<file path="src/rtl/wb_obi_bridge_pkg.sv">
// Shared types and sizing helpers for the Wishbone-classic-slave to OBI-master bridge.
package wb_obi_bridge_pkg;

    typedef enum logic [2:0] {
        IDLE = 3'd0,
        REQ  = 3'd1,
        RESP = 3'd2,
        ACK  = 3'd3,
        ERR  = 3'd4
    } wb_obi_state_e;

    localparam int unsigned TIMEOUT_CYC_DEFAULT = 256;
    localparam int unsigned TO_CNT_W = $clog2(TIMEOUT_CYC_DEFAULT + 1);

    // Counter must hold the value TIMEOUT_CYC itself; keep at least one bit when disabled.
    function automatic int unsigned to_cnt_width(input int unsigned timeout_cyc);
        return (timeout_cyc == 0) ? 1 : $clog2(timeout_cyc + 1);
    endfunction

endpackage

</file>
<file path="src/rtl/wb_obi_bridge.sv">
// Wishbone classic slave to OBI master bridge: one outstanding transfer, response
// timeout reported as wb_err_o, cycle abort tolerated without retracting the OBI request.
module wb_obi_bridge
    import wb_obi_bridge_pkg::*;
#(
    parameter int unsigned       ADDR_W      = 32,
    parameter int unsigned       DATA_W      = 32,
    parameter logic [ADDR_W-1:0] ADDR_OFFSET = '0,
    parameter int unsigned       TIMEOUT_CYC = TIMEOUT_CYC_DEFAULT
) (
    input  logic                  obi_clk_i,
    input  logic                  rst_ni,
    input  logic                  wb_cyc_i,
    input  logic                  wb_stb_i,
    input  logic                  wb_we_i,
    input  logic [DATA_W/8-1:0]   wb_sel_i,
    input  logic [ADDR_W-1:0]     wb_adr_i,
    input  logic [DATA_W-1:0]     wb_dat_i,
    output logic [DATA_W-1:0]     wb_dat_o,
    output logic                  wb_ack_o,
    output logic                  wb_err_o,
    output logic                  obi_req_o,
    input  logic                  obi_gnt_i,
    output logic [ADDR_W-1:0]     obi_addr_o,
    output logic                  obi_we_o,
    output logic [DATA_W/8-1:0]   obi_be_o,
    output logic [DATA_W-1:0]     obi_wdata_o,
    input  logic                  obi_rvalid_i,
    input  logic [DATA_W-1:0]     obi_rdata_i,
    output logic                  timeout_o
);

    localparam int unsigned BE_W    = DATA_W / 8;
    localparam int unsigned CNT_W   = to_cnt_width(TIMEOUT_CYC);
    localparam int unsigned TO_LAST = (TIMEOUT_CYC > 0) ? TIMEOUT_CYC - 1 : 0;

    wb_obi_state_e     state_q, state_d;
    logic [CNT_W-1:0]  cnt_q, cnt_d, cnt_inc;
    logic              abort_q, abort_d;
    logic              timeout_q, timeout_d;
    logic              we_q, we_d;
    logic [ADDR_W-1:0] addr_q, addr_d;
    logic [BE_W-1:0]   be_q, be_d;
    logic [DATA_W-1:0] wdata_q, wdata_d;
    logic [DATA_W-1:0] rdata_q, rdata_d;
    logic              expired;
    logic              abort_now;

    // Once the counter reaches the limit it saturates, so any later wait cycle also expires.
    assign expired   = (TIMEOUT_CYC != 0) && (cnt_q >= CNT_W'(TO_LAST));
    assign cnt_inc   = (cnt_q == CNT_W'(TIMEOUT_CYC)) ? cnt_q : cnt_q + CNT_W'(1);
    assign abort_now = abort_q | ~wb_cyc_i;

    always_comb begin
        state_d   = state_q;
        cnt_d     = cnt_q;
        abort_d   = abort_q;
        timeout_d = timeout_q;
        we_d      = we_q;
        addr_d    = addr_q;
        be_d      = be_q;
        wdata_d   = wdata_q;
        rdata_d   = rdata_q;

        unique case (state_q)
            IDLE: begin
                if (wb_cyc_i && wb_stb_i) begin
                    addr_d  = wb_adr_i + ADDR_OFFSET;
                    we_d    = wb_we_i;
                    be_d    = wb_sel_i;
                    wdata_d = wb_dat_i;
                    abort_d = 1'b0;
                    cnt_d   = '0;
                    state_d = REQ;
                end
            end
            REQ: begin
                abort_d = abort_now;
                cnt_d   = cnt_inc;
                if (obi_gnt_i) begin
                    state_d = RESP;
                end else if (expired) begin
                    timeout_d = 1'b1;
                    state_d   = ERR;
                end
            end
            RESP: begin
                abort_d = abort_now;
                cnt_d   = cnt_inc;
                if (obi_rvalid_i) begin
                    if (!we_q) begin
                        rdata_d = obi_rdata_i;
                    end
                    state_d = abort_now ? IDLE : ACK;
                end else if (expired) begin
                    timeout_d = 1'b1;
                    state_d   = ERR;
                end
            end
            ACK:     state_d = IDLE;
            ERR:     state_d = IDLE;
            default: state_d = IDLE;
        endcase
    end

    always_ff @(posedge obi_clk_i or negedge rst_ni) begin
        if (!rst_ni) begin
            state_q   <= IDLE;
            cnt_q     <= '0;
            abort_q   <= 1'b0;
            timeout_q <= 1'b0;
            we_q      <= 1'b0;
            addr_q    <= '0;
            be_q      <= '0;
            wdata_q   <= '0;
            rdata_q   <= '0;
        end else begin
            state_q   <= state_d;
            cnt_q     <= cnt_d;
            abort_q   <= abort_d;
            timeout_q <= timeout_d;
            we_q      <= we_d;
            addr_q    <= addr_d;
            be_q      <= be_d;
            wdata_q   <= wdata_d;
            rdata_q   <= rdata_d;
        end
    end

    // Every output comes straight from a register or a decode of the state register.
    assign obi_req_o   = (state_q == REQ);
    assign wb_ack_o    = (state_q == ACK);
    assign wb_err_o    = (state_q == ERR) & ~abort_q;
    assign obi_addr_o  = addr_q;
    assign obi_we_o    = we_q;
    assign obi_be_o    = be_q;
    assign obi_wdata_o = wdata_q;
    assign wb_dat_o    = rdata_q;
    assign timeout_o   = timeout_q;

endmodule

</file>
<file path="config.mk">
export PLATFORM = ihp-sg13g2
export DESIGN_NAME = wb_obi_bridge
export DESIGN_NICKNAME = d
export VERILOG_FILES = /design/src/rtl/wb_obi_bridge_pkg.sv /design/src/rtl/wb_obi_bridge.sv
export SDC_FILE = /design/constraint.sdc
export NUM_CORES = 1
export LEC_CHECK = 0
export BUFFER_PORTS_ARGS = -buffer_cell sg13g2_buf_2
export CORE_ASPECT_RATIO = 1.25
export CORE_MARGIN = 25
export CORE_UTILIZATION = 26
export CTS_CLUSTER_DIAMETER = 80
export CTS_CLUSTER_SIZE = 5
export DETAILED_ROUTE_END_ITERATION = 16
export HOLD_SLACK_MARGIN = 0.06
export PLACE_DENSITY_LB_ADDON = 0.15
export SYNTH_ARGS = -nofsm -noshare
export SYNTH_HDL_FRONTEND = slang
export SYNTH_SLANG_ARGS = --single-unit
</file>
<file path="constraint.sdc">
create_clock -name obi_clk_i -period 2.7 [get_ports obi_clk_i]
set_input_delay 0.54 -clock obi_clk_i [delete_from_list [all_inputs] [get_ports obi_clk_i]]
set_output_delay 0.54 -clock obi_clk_i [all_outputs]
set_load 0.02 [all_outputs]
</file>
# Word-level counts from Yosys, hierarchy flattened

Cells that the tools add are included.
Widths: inputs -> output; s select.

Register bits after elaboration: 115
Output and inout port bits: 105
Logic and storage cells: 50

Add/subtract/negate cells: 1
$lt $le $gt $ge: 1
Equality and inequality tests: 9
Mux-type cells: 15
Bitwise operators: 5
Reductions and logical operators: 10

Operators by type and width:

| kind                | count |
|---|---|
| $mux 9              | 2 |
| $pmux 9 s2          | 1 |
| $mux 3              | 4 |
| $add 9x1->9 const B | 1 |
| $eq 9x9->1 const B  | 1 |
| $ge 9x8->1 const B  | 1 |
| $pmux 3 s3          | 1 |
| $reduce_and 3->1    | 3 |
| $ne 2x2->1 const B  | 4 |
| $eq 3x2->1 const B  | 2 |
| $mux 1              | 4 |
| $pmux 1 s2          | 2 |
| $reduce_and 2->1    | 2 |
| $reduce_bool 2->1   | 2 |
| $eq 3x1->1 const B  | 1 |
| $eq 3x3->1 const B  | 1 |
| $logic_not 3->1     | 1 |
| $not 1->1           | 3 |
| $mux 2              | 1 |
| $reduce_or 2->1     | 1 |
| $and 1x1->1         | 1 |
| $logic_and 1x1->1   | 1 |
| $or 1x1->1          | 1 |

# Longest topological paths before layout

Gate-level depths: netlist (run 1).

Depth after elaboration: 5
Gate-level depth with buffers: 6

# Worst setup path before layout (run 1)

Ideal clock, no wire load.

Path kind: input -> register
From: input wb_stb_i
To: register addr_q[0], in the netlist obi_addr_o[0]
Arrival time: 1.145 ns
Path slack: 1.433 ns
Stages: 5
Buffers on the path: 2
Path through: nand2_1 -> nor4_2 -> buf_4 -> buf_8 -> mux2_1

Longest elaborated chain between the ends: 2

Ends and longest elaborated chain:

| element                           | line                 | RTL |
|---|---|---|
| start, declared                   | wb_obi_bridge.sv:14  | `input logic wb_stb_i,` |
| $logic_and 1x1->1                 | wb_obi_bridge.sv:67  | `if (wb_cyc_i && wb_stb_i) begin` |
| $reduce_and 2->1 (no source line) | n/a                  |  |
| end signal, assigned              | wb_obi_bridge.sv:123 | `addr_q <= addr_d;` |
| end, declared                     | wb_obi_bridge.sv:42  | `logic [ADDR_W-1:0] addr_q, addr_d;` |

No other way between the ends.
A chain may end at the register's enable or synchronous reset.

# Final worst setup path (run 1)

From: register state_q[0]
To: output obi_req_o

Longest elaborated chain between the ends: 1

Ends and longest elaborated chain:

| element                | line                 | RTL |
|---|---|---|
| start, declared        | wb_obi_bridge.sv:37  | `wb_obi_state_e state_q, state_d;` |
| start signal, assigned | wb_obi_bridge.sv:118 | `state_q <= state_d;` |
| $eq 3x1->1             | wb_obi_bridge.sv:131 | `assign obi_req_o = (state_q == REQ);` |
| end, declared          | wb_obi_bridge.sv:22  | `output logic obi_req_o,` |

No other way between the ends.

==> impl_metrics.yaml, run 1 <==
status:
  run_status: "finished, violations left"
  failed_checks: "max-fanout violations"
sta:
  finClkSkew_ns: 0.00945
  final_critical_period_ns: 1.69
  max_slew.worst_pin.slew_ns: 0.507
  finalSetupViolations: 0
  timing_hold_violations_final: 0
  timing.fmax_mhz: 593
  holdWs_ns: 0.303
  fin_setup_tns_ns: 0
  crit_share_post_route: 0.625
  max_slew_headroom: 0.798
  grt_setup_unrepaired: "no"
  report.final.slew_viol_count: 0
  number_of_max_fanout_violations_in_the_final_report: 1
grt:
  globalRouteOverflowTotal: 0
  grt_usage: 0.0543
  number_of_global_route_vias_before_repair: 3828
  global_route_wire_length_before_repair_um: 31200
  pin_count_of_the_biggest_net_entering_global_routing: 17
  antenna_violations_before_repair: 0
route:
  drt_pass1_iterations: 4
  routedWlPerCell_um: 36.4
  via_per_inst: 5.56
  route.detailed.drc: 0
  antenna_violating_nets_post_route: 0
  postRouteWirelength_um: 22100
  via_count: 3377
  drt_iter0_markers: 140
placed_design:
  place.detailed.hpwl_um: 17800
  placed_cell_area_um2: 10400
  io_buffer_count: 211
  finalWeightedCongestion: 0.588
yosys:
  dominantRegCellSynth: "dfrbpq_1"
  yosysTopAreaCell: "dfrbpq_1"
  synth_top_cell_area_share: 0.660
  synth_sequential_area_ratio: 0.660
  ys_types: 27
  cell_types_with_the_highest_counts_after_synthesis: "dfrbpq_1 (115), mux2_1 (102), buf_8 (11)"
  yosys_warnings: 1
  syn-instance-count: 310
  synth_fp_nets: 417
  synth.ff_latch_count: 115
  netlist_top_cells_area: "dfrbpq_1 (66%), mux2_1 (22%), buf_8 (3.0%)"
  synth.avg_cell_area_um2: 27.6
  yosysMostFrequentCell: "dfrbpq_1"
  synth.cell_area_um2: 8540
setup_path:
  critPathCaptureType: "primary output"
  cp_data_arrival_time_ns: 1.15
  worst-setup-path-type: "flip-flop to primary output"
  timing.critical_path.slowest_stage_cell: "dfrbpq_1"
  path_cells: "buf_1 > inv_1 > nor3_1 > buf_2"
  cp_data_required_time_ns: 2.16
  path_max_fanout: 8
  largest_incremental_delay_on_the_critical_path_ns: 0.21
  cp-start-kind: "flip-flop"
power:
  power-per-cell-area_nw_per_um2: 677
  total_power_mw: 8.13
  ir_drop_v: 0.00540
  static-leakage-power_nw: 1360
die:
  design.portCount: 212
  die_w_um: 212
  well_tap_count: 0
  fp.dieH_um: 253
  coreArea_um2: 32300
  effective_utilization_at_floorplan: 0.264
  floorplan.die_area_um2: 53600
  fp-row-count: 53
finish:
  post_route_cells_drive_above_1_share: 0.443
  net_count_reported_at_finish: 703
  nFillCells: 2024
  seq_area_um2: 5630
  finish.instance_area_um2: 12000
  area_growth_syn_to_layout_pct: 40.7
  multi_input_gate_area_in_the_final_layout_um2: 2530
  antenna-diode-count: 0
job:
  drv.max_cap_violation_count: 0
clocking:
  clk_root_buffer_cell: "buf_8"
  ctsHtreeMaxLevel: 5
  tritoncts.num_buffers: 49
  clock_sinks: 115
  post_cts_resized: 0
  cts_hold_repair.buffers: 0
  clk_pin_slew_worst_paths_ns: 0.02
  worst_skew_pair.late_latency_ns: 0.37
  clock_path_buffers: 3
  post_cts_setup_repair_buffer_count: 0
  tritoncts: "done"
hold_path:
  worst_hold_path_type: "flip-flop to flip-flop"
[sequential cells by signal (all words and copies together) (netlist names)]
register and flops:
wb_dat_o 32, state_q 3, obi_we_o 1, timeout_o 1, obi_be_o 4, cnt_q 9, obi_addr_o 32, abort_q 1
obi_wdata_o 32
[power breakdown]
group / internal, mW / total (mW) / switching, mW
Sequential: 3.40 / 3.68 / 0.273
Clock: 1.77 / 2.46 / 0.689
Combinational: 0.960 / 2.00 / 1.04
Total: 6.13 / 8.13 / 2.00
[critical path: cells and delay by family, from the launching register on]
kind,cells,cell delay [ns]
buf+inv,3,0.40
flops,1,0.21
simple gates,1,0.17
[path summary, 6_finish.rpt]
kind | depth (start not counted) | slack [ns] | to | startpoint
worst min register to register | 1 | 0.30 | timeout_o$_DFFE_PN0P_ | timeout_o$_DFFE_PN0P_
worst max-delay path | 4 | 1.01 | obi_req_o | state_q[0]$_DFFE_PN0P_
min in group asynchronous | 1 | 0.42 | obi_wdata_o[6]$_DFFE_PN0P_ | rst_ni
worst max register to register | 4 | 1.31 | wb_dat_o[6]$_DFFE_PN0P_ | state_q[2]$_DFFE_PN0P_
max in group asynchronous | 4 | 1.49 | wb_dat_o[11]$_DFFE_PN0P_ | rst_ni
worst min-delay path | 1 | 0.30 | timeout_o$_DFFE_PN0P_ | timeout_o$_DFFE_PN0P_
[layer usage]
metal   track usage  vias up  routed length [um]
Metal5            0        -                   0
Metal3       0.0829       18                9510
Metal4            0        0                 293
Metal2        0.140     1570               12300
Metal1            -     1789                   -
[area by class of cell]
class	count	area share
Clock buffer	49	0.125
Clock inverter	13	0.00589
Inverter	9	0.00408
Multi-Input combinational cell	169	0.211
Sequential cell	115	0.469
Timing Repair Buffer	252	0.185
[metrics by stage]
step	cells	setup WS, ns	util
after floorplan	310	1.43	-
after global placement	545	0.892	0.323
after detailed placement	545	0.820	0.323
after CTS	607	0.991	0.372
after global routing	607	0.903	0.372
final	607	1.01	0.372
[placed cells by master (no fill, tap or decap), drive strengths merged, types with 2 or more instances in the layout]
cell type	netlist	layout
a21o	2	2
a21oi	10	10
and3	2	2
and4	3	3
buf	17	301
dfrbpq	115	115
inv	9	22
mux2	102	102
nand2	7	7
nand3	2	2
nand3b	4	4
nand4	7	7
nor2	7	7
nor2b	2	2
nor3	4	4
nor4	2	2
o21ai	8	8
or2	2	2
or3	2	2
[cells by family (layout without fill, tap and decap cells)]
logic type | after synthesis | in the layout | share of synthesized area
XOR/XNOR | 1 | 1 | 0.00170
multiplexers | 102 | 102 | 0.217
AND/OR/NAND/NOR | 45 | 45 | 0.0544
AO/OA/AOI/OAI | 21 | 21 | 0.0240
flip-flops | 115 | 115 | 0.660
buffers and inverters | 26 | 323 | 0.0438
Power figures use the tool's default switching activity.
==> run 2: changes to the inputs <==
Clock period 2.7 ns to 1.8 ns, I/O delays scaled along.
==> impl_metrics.yaml, run 2 (synthesized netlist as in run 1, its figures left out) <==
status:
  run_status: "finished, violations left"
  failed_checks: "max-fanout violations"
clocking:
  post_cts_setup_repair_buffer_count: 0
  ctsHtreeMaxLevel: 5
  worst_skew_pair.late_latency_ns: 0.37
  cts_hold_repair.buffers: 0
  clk_pin_slew_worst_paths_ns: 0.02
  clock_sinks: 115
  clock_path_buffers: 3
  post_cts_resized: 0
  tritoncts.num_buffers: 49
  tritoncts: "done"
  clk_root_buffer_cell: "buf_8"
sta:
  crit_share_post_route: 0.844
  max_slew.worst_pin.slew_ns: 0.272
  report.final.slew_viol_count: 0
  number_of_max_fanout_violations_in_the_final_report: 1
  worst_slack_ns: 0.281
  max_slew_headroom: 0.891
  finClkSkew_ns: 0.00552
  final_critical_period_ns: 1.52
  finalSetupViolations: 0
  timing.fmax_mhz: 658
  timing_hold_violations_final: 0
  grt_setup_unrepaired: "no"
  fin_setup_tns_ns: 0
placed_design:
  io_buffer_count: 211
  place.detailed.hpwl_um: 17900
  placement.setup.worst_slack_ns: 0.263
  finalWeightedCongestion: 0.593
power:
  total_power_mw: 12.3
  static-leakage-power_nw: 1360
  ir_drop_v: 0.00613
  power-per-cell-area_nw_per_um2: 1020
route:
  via_count: 3440
  routedWlPerCell_um: 37.1
  via_per_inst: 5.67
  postRouteWirelength_um: 22500
  drt_pass1_iterations: 4
  antenna_violating_nets_post_route: 0
  route.detailed.drc: 0
  drt_iter0_markers: 116
hold_path:
  worst_hold_path_type: "input pin to flip-flop"
setup_path:
  cp-start-kind: "flip-flop"
  path_max_fanout: 8
  cp_data_arrival_time_ns: 1.16
  worst-setup-path-type: "flip-flop to primary output"
  critPathCaptureType: "primary output"
  cp_data_required_time_ns: 1.44
finish:
  post_route_cells_drive_above_1_share: 0.450
  antenna-diode-count: 0
  mostFrequentLayoutCells: "buf_2 (216), dfrbpq_1 (115), mux2_1 (102), buf_8 (37), buf_1 (31)"
  layout_commonest_cell: "buf_2"
  nFillCells: 2016
  net_count_reported_at_finish: 703
  postLayoutCoreUtil: 0.374
  area_growth_syn_to_layout_pct: 41.5
grt:
  pin_count_of_the_biggest_net_entering_global_routing: 17
  global_route_wire_length_before_repair_um: 32200
  globalRouteOverflowTotal: 0
  number_of_global_route_vias_before_repair: 3909
  antenna_violations_before_repair: 0
  grt_usage: 0.0557
die:
  fp-row-count: 53
  floorplan.die_area_um2: 53600
  effective_utilization_at_floorplan: 0.264
  well_tap_count: 0
  coreArea_um2: 32300
  fp.dieH_um: 253
  design.portCount: 212
  die_w_um: 212
job:
  drv.max_cap_violation_count: 0
run 2: path summary, 6_finish.rpt:
kind / from / end / cells after the start / slack [ns]
worst max register to register: state_q[2]$_DFFE_PN0P_ / obi_wdata_o[8]$_DFFE_PN0P_ / 4 / 0.55
max in group asynchronous: rst_ni / cnt_q[7]$_DFFE_PN0P_ / 3 / 1.01
worst min-delay path: wb_we_i / obi_we_o$_DFFE_PN0P_ / 3 / 0.18
min in group asynchronous: rst_ni / obi_wdata_o[6]$_DFFE_PN0P_ / 1 / 0.26
worst min register to register: abort_q$_DFFE_PN0P_ / abort_q$_DFFE_PN0P_ / 2 / 0.30
worst max-delay path: state_q[0]$_DFFE_PN0P_ / obi_req_o / 4 / 0.28
run 2: power breakdown:
| group | switching, mW | internal, mW | total, mW |
|---|---|---|---|
| registers | 0.427 | 5.10 | 5.53 |
| logic | 1.56 | 1.47 | 3.03 |
| clock network | 1.06 | 2.65 | 3.71 |
| total | 3.05 | 9.22 | 12.3 |
run 2: per-stage QoR:
stage / hold slack (ns) / area, um2 / instances
6_report: 0.180 / 12100 / 607
4_1_cts: 0.157 / 12100 / 607
2_1_floorplan: 0.272 / 8540 / 310
3_5_place_dp: 0.297 / 10500 / 545
3_3_place_gp: 0.295 / 10500 / 545
5_1_grt: 0.143 / 12100 / 607
run 2: per-layer routing:
metal / vias to the layer above / track usage / part of all wire / routed length (um)
Metal1: 1779 / - / - / -
Metal2: 1637 / 0.143 / 0.57 / 12800
Metal3: 24 / 0.0854 / 0.43 / 9610
Metal4: 0 / 0 / 0.0052 / 118
Metal5: - / 0 / 0 / 0
run 2: critical path: stages (launching register included):
cell and delay [ns]:
dfrbpq_1 0.21, buf_1 0.17, inv_1 0.06, nor3_1 0.19, buf_2 0.16
run 2: cell type report:
| type | instances | area (um2) | share of cell area |
|---|---|---|---|
| Inverter | 9 | 49.0 | 0.00405 |
| Clock buffer | 49 | 1500 | 0.124 |
| Sequential cell | 115 | 5630 | 0.466 |
| Multi-Input combinational cell | 169 | 2530 | 0.210 |
| Clock inverter | 13 | 70.8 | 0.00585 |
| Timing Repair Buffer | 252 | 2290 | 0.190 |
==> run 3: changes to the inputs <==
Clock period 1.8 ns to 1.2 ns, I/O delays scaled along.
==> impl_metrics.yaml, run 3 (synthesized netlist as in run 1, its figures left out) <==
status:
  run_status: "finished, violations left"
  failed_checks: "max-fanout violations, negative setup slack"
power:
  ir_drop_v: 0.00912
  power-per-cell-area_nw_per_um2: 1350
  total_power_mw: 18.9
  static-leakage-power_nw: 1290
sta:
  max_slew_headroom: 0.909
  finClkSkew_ns: 0.0170
  worst_slack_ns: -0.0481
  grt_setup_unrepaired: "yes"
  max_slew.worst_pin.slew_ns: 0.228
  finalSetupViolations: 3
  timing_hold_violations_final: 0
  report.final.slew_viol_count: 0
  crit_share_post_route: 1.04
  timing.fmax_mhz: 801
  final_critical_period_ns: 1.25
  number_of_max_fanout_violations_in_the_final_report: 1
finish:
  multi_input_gate_area_in_the_final_layout_um2: 2550
  seq_area_um2: 5640
  final_cells: 728
  post_route_cells_drive_above_1_share: 0.413
  antenna-diode-count: 0
  layout_commonest_cell: "buf_2"
  net_count_reported_at_finish: 824
  postLayoutCoreUtil: 0.434
  area_growth_syn_to_layout_pct: 64.0
  mostFrequentLayoutCells: "buf_2 (230), dfrbpq_1 (112), mux2_1 (102), dlygate4sd3_1 (97), buf_8 (43)"
  finish.instance_area_um2: 14000
  nFillCells: 1878
die:
  die_w_um: 212
  fp-row-count: 53
  well_tap_count: 0
  fp.dieH_um: 253
  design.portCount: 212
  effective_utilization_at_floorplan: 0.264
  coreArea_um2: 32300
  floorplan.die_area_um2: 53600
setup_path:
  cp_data_required_time_ns: 0.96
  timing.critical_path.slowest_stage_cell: "dfrbpq_2"
  critical-path-top-delay-family: "buffers and inverters"
  library_cell_appearing_most_often_on_the_critical_path: "buf_8"
  path_max_fanout: 2
  cp_data_arrival_time_ns: 1.01
  critical_path.n_buffers_inverters: 3
  worst-setup-path-type: "flip-flop to primary output"
  critPathCaptureType: "primary output"
  largest_incremental_delay_on_the_critical_path_ns: 0.18
  path_cells: "buf_8 > buf_8 > or2_1 > nor3_2 > buf_2"
  cp-start-kind: "flip-flop"
clocking:
  worst_skew_pair.late_latency_ns: 0.37
  ctsHtreeMaxLevel: 5
  tritoncts.num_buffers: 49
  clock_path_buffers: 3
  clk_root_buffer_cell: "buf_8"
  clock_sinks: 115
  tritoncts: "done"
  clk_pin_slew_worst_paths_ns: 0.02
placed_design:
  finalWeightedCongestion: 0.597
  placed_cell_area_um2: 10700
  placed_cells: 556
  io_buffer_count: 211
  place.detailed.hpwl_um: 17700
grt:
  number_of_global_route_vias_before_repair: 4208
  global_route_wire_length_before_repair_um: 33900
  pin_count_of_the_biggest_net_entering_global_routing: 17
  antenna_violations_before_repair: 0
  globalRouteOverflowTotal: 0
  grt_usage: 0.0579
route:
  via_count: 3891
  drt_iter0_markers: 174
  postRouteWirelength_um: 23300
  routedWlPerCell_um: 32.0
  route.detailed.drc: 0
  via_per_inst: 5.34
  drt_pass1_iterations: 4
  antenna_violating_nets_post_route: 0
hold_path:
  worst_hold_path_type: "input pin to flip-flop"
job:
  drv.max_cap_violation_count: 0
==> run 3: area by class of cell <==
class / count / share of cell area
Sequential cell: 115 / 0.403
Timing Repair Buffer: 373 / 0.299
Clock buffer: 49 / 0.107
Multi-Input combinational cell: 169 / 0.182
Clock inverter: 13 / 0.00505
Inverter: 9 / 0.00350
==> run 3: report_power, final <==
part | switching, mW | total [mW] | internal, mW
Clock | 1.55 | 5.53 | 3.98
Sequential | 0.612 | 8.27 | 7.66
Combinational | 2.48 | 5.08 | 2.61
==> run 3: what timing repair did <==
action | in CTS | in global routing
hold endpoints to repair | 88 | 9
pin swaps | 3 | 4
setup buffers | 14 | 1
endpoints found under the setup margin | 7 | 15
hold buffers | 88 | 9
resized for setup | 10 | 5
==> run 3: per-layer routing <==
layer	GRT usage	part of all wire	routed length, um	vias to the layer above
Metal2	0.152	0.57	13300	1836
Metal5	0	0	0	-
Metal1	-	-	-	2030
Metal3	0.0863	0.42	9870	25
Metal4	0	0.0039	91	0
==> run 3: worst reg2reg max path, stage delays in order, from the launching register on <==
cell	delay [ns]
dfrbpq_2	0.18
buf_8	0.07
buf_8	0.07
or2_1	0.11
buf_1	0.07
buf_1	0.06
buf_1	0.06
buf_2	0.07
buf_1	0.06
buf_1	0.06
buf_1	0.07
a21oi_2	0.06
o21ai_1	0.07
==> run 3: final timing paths <==
path	end	cells past startpoint	slack (ns)	start
max	wb_err_o	5	-0.05	state_q[1]$_DFFE_PN0P_
max in group asynchronous	obi_addr_o[20]$_DFFE_PN0P_	3	0.62	rst_ni
min reg2reg	timeout_o$_DFFE_PN0P_	1	0.30	timeout_o$_DFFE_PN0P_
max reg2reg	cnt_q[6]$_DFFE_PN0P_	12	0.05	state_q[1]$_DFFE_PN0P_
min in group asynchronous	obi_wdata_o[25]$_DFFE_PN0P_	2	0.24	rst_ni
min	obi_wdata_o[28]$_DFFE_PN0P_	2	0.08	wb_dat_i[28]
==> run 3: metrics by stage <==
step | setup TNS, ns | hold slack, ns | setup WS (ns)
after floorplan | 0 | 0.272 | 0.233
after global placement | -2.77 | 0.294 | -0.0902
after detailed placement | -3.78 | 0.297 | -0.120
after CTS | -0.159 | 0.0607 | -0.0863
after global routing | -0.427 | 0.0605 | -0.156
final | -0.0815 | 0.0763 | -0.0481
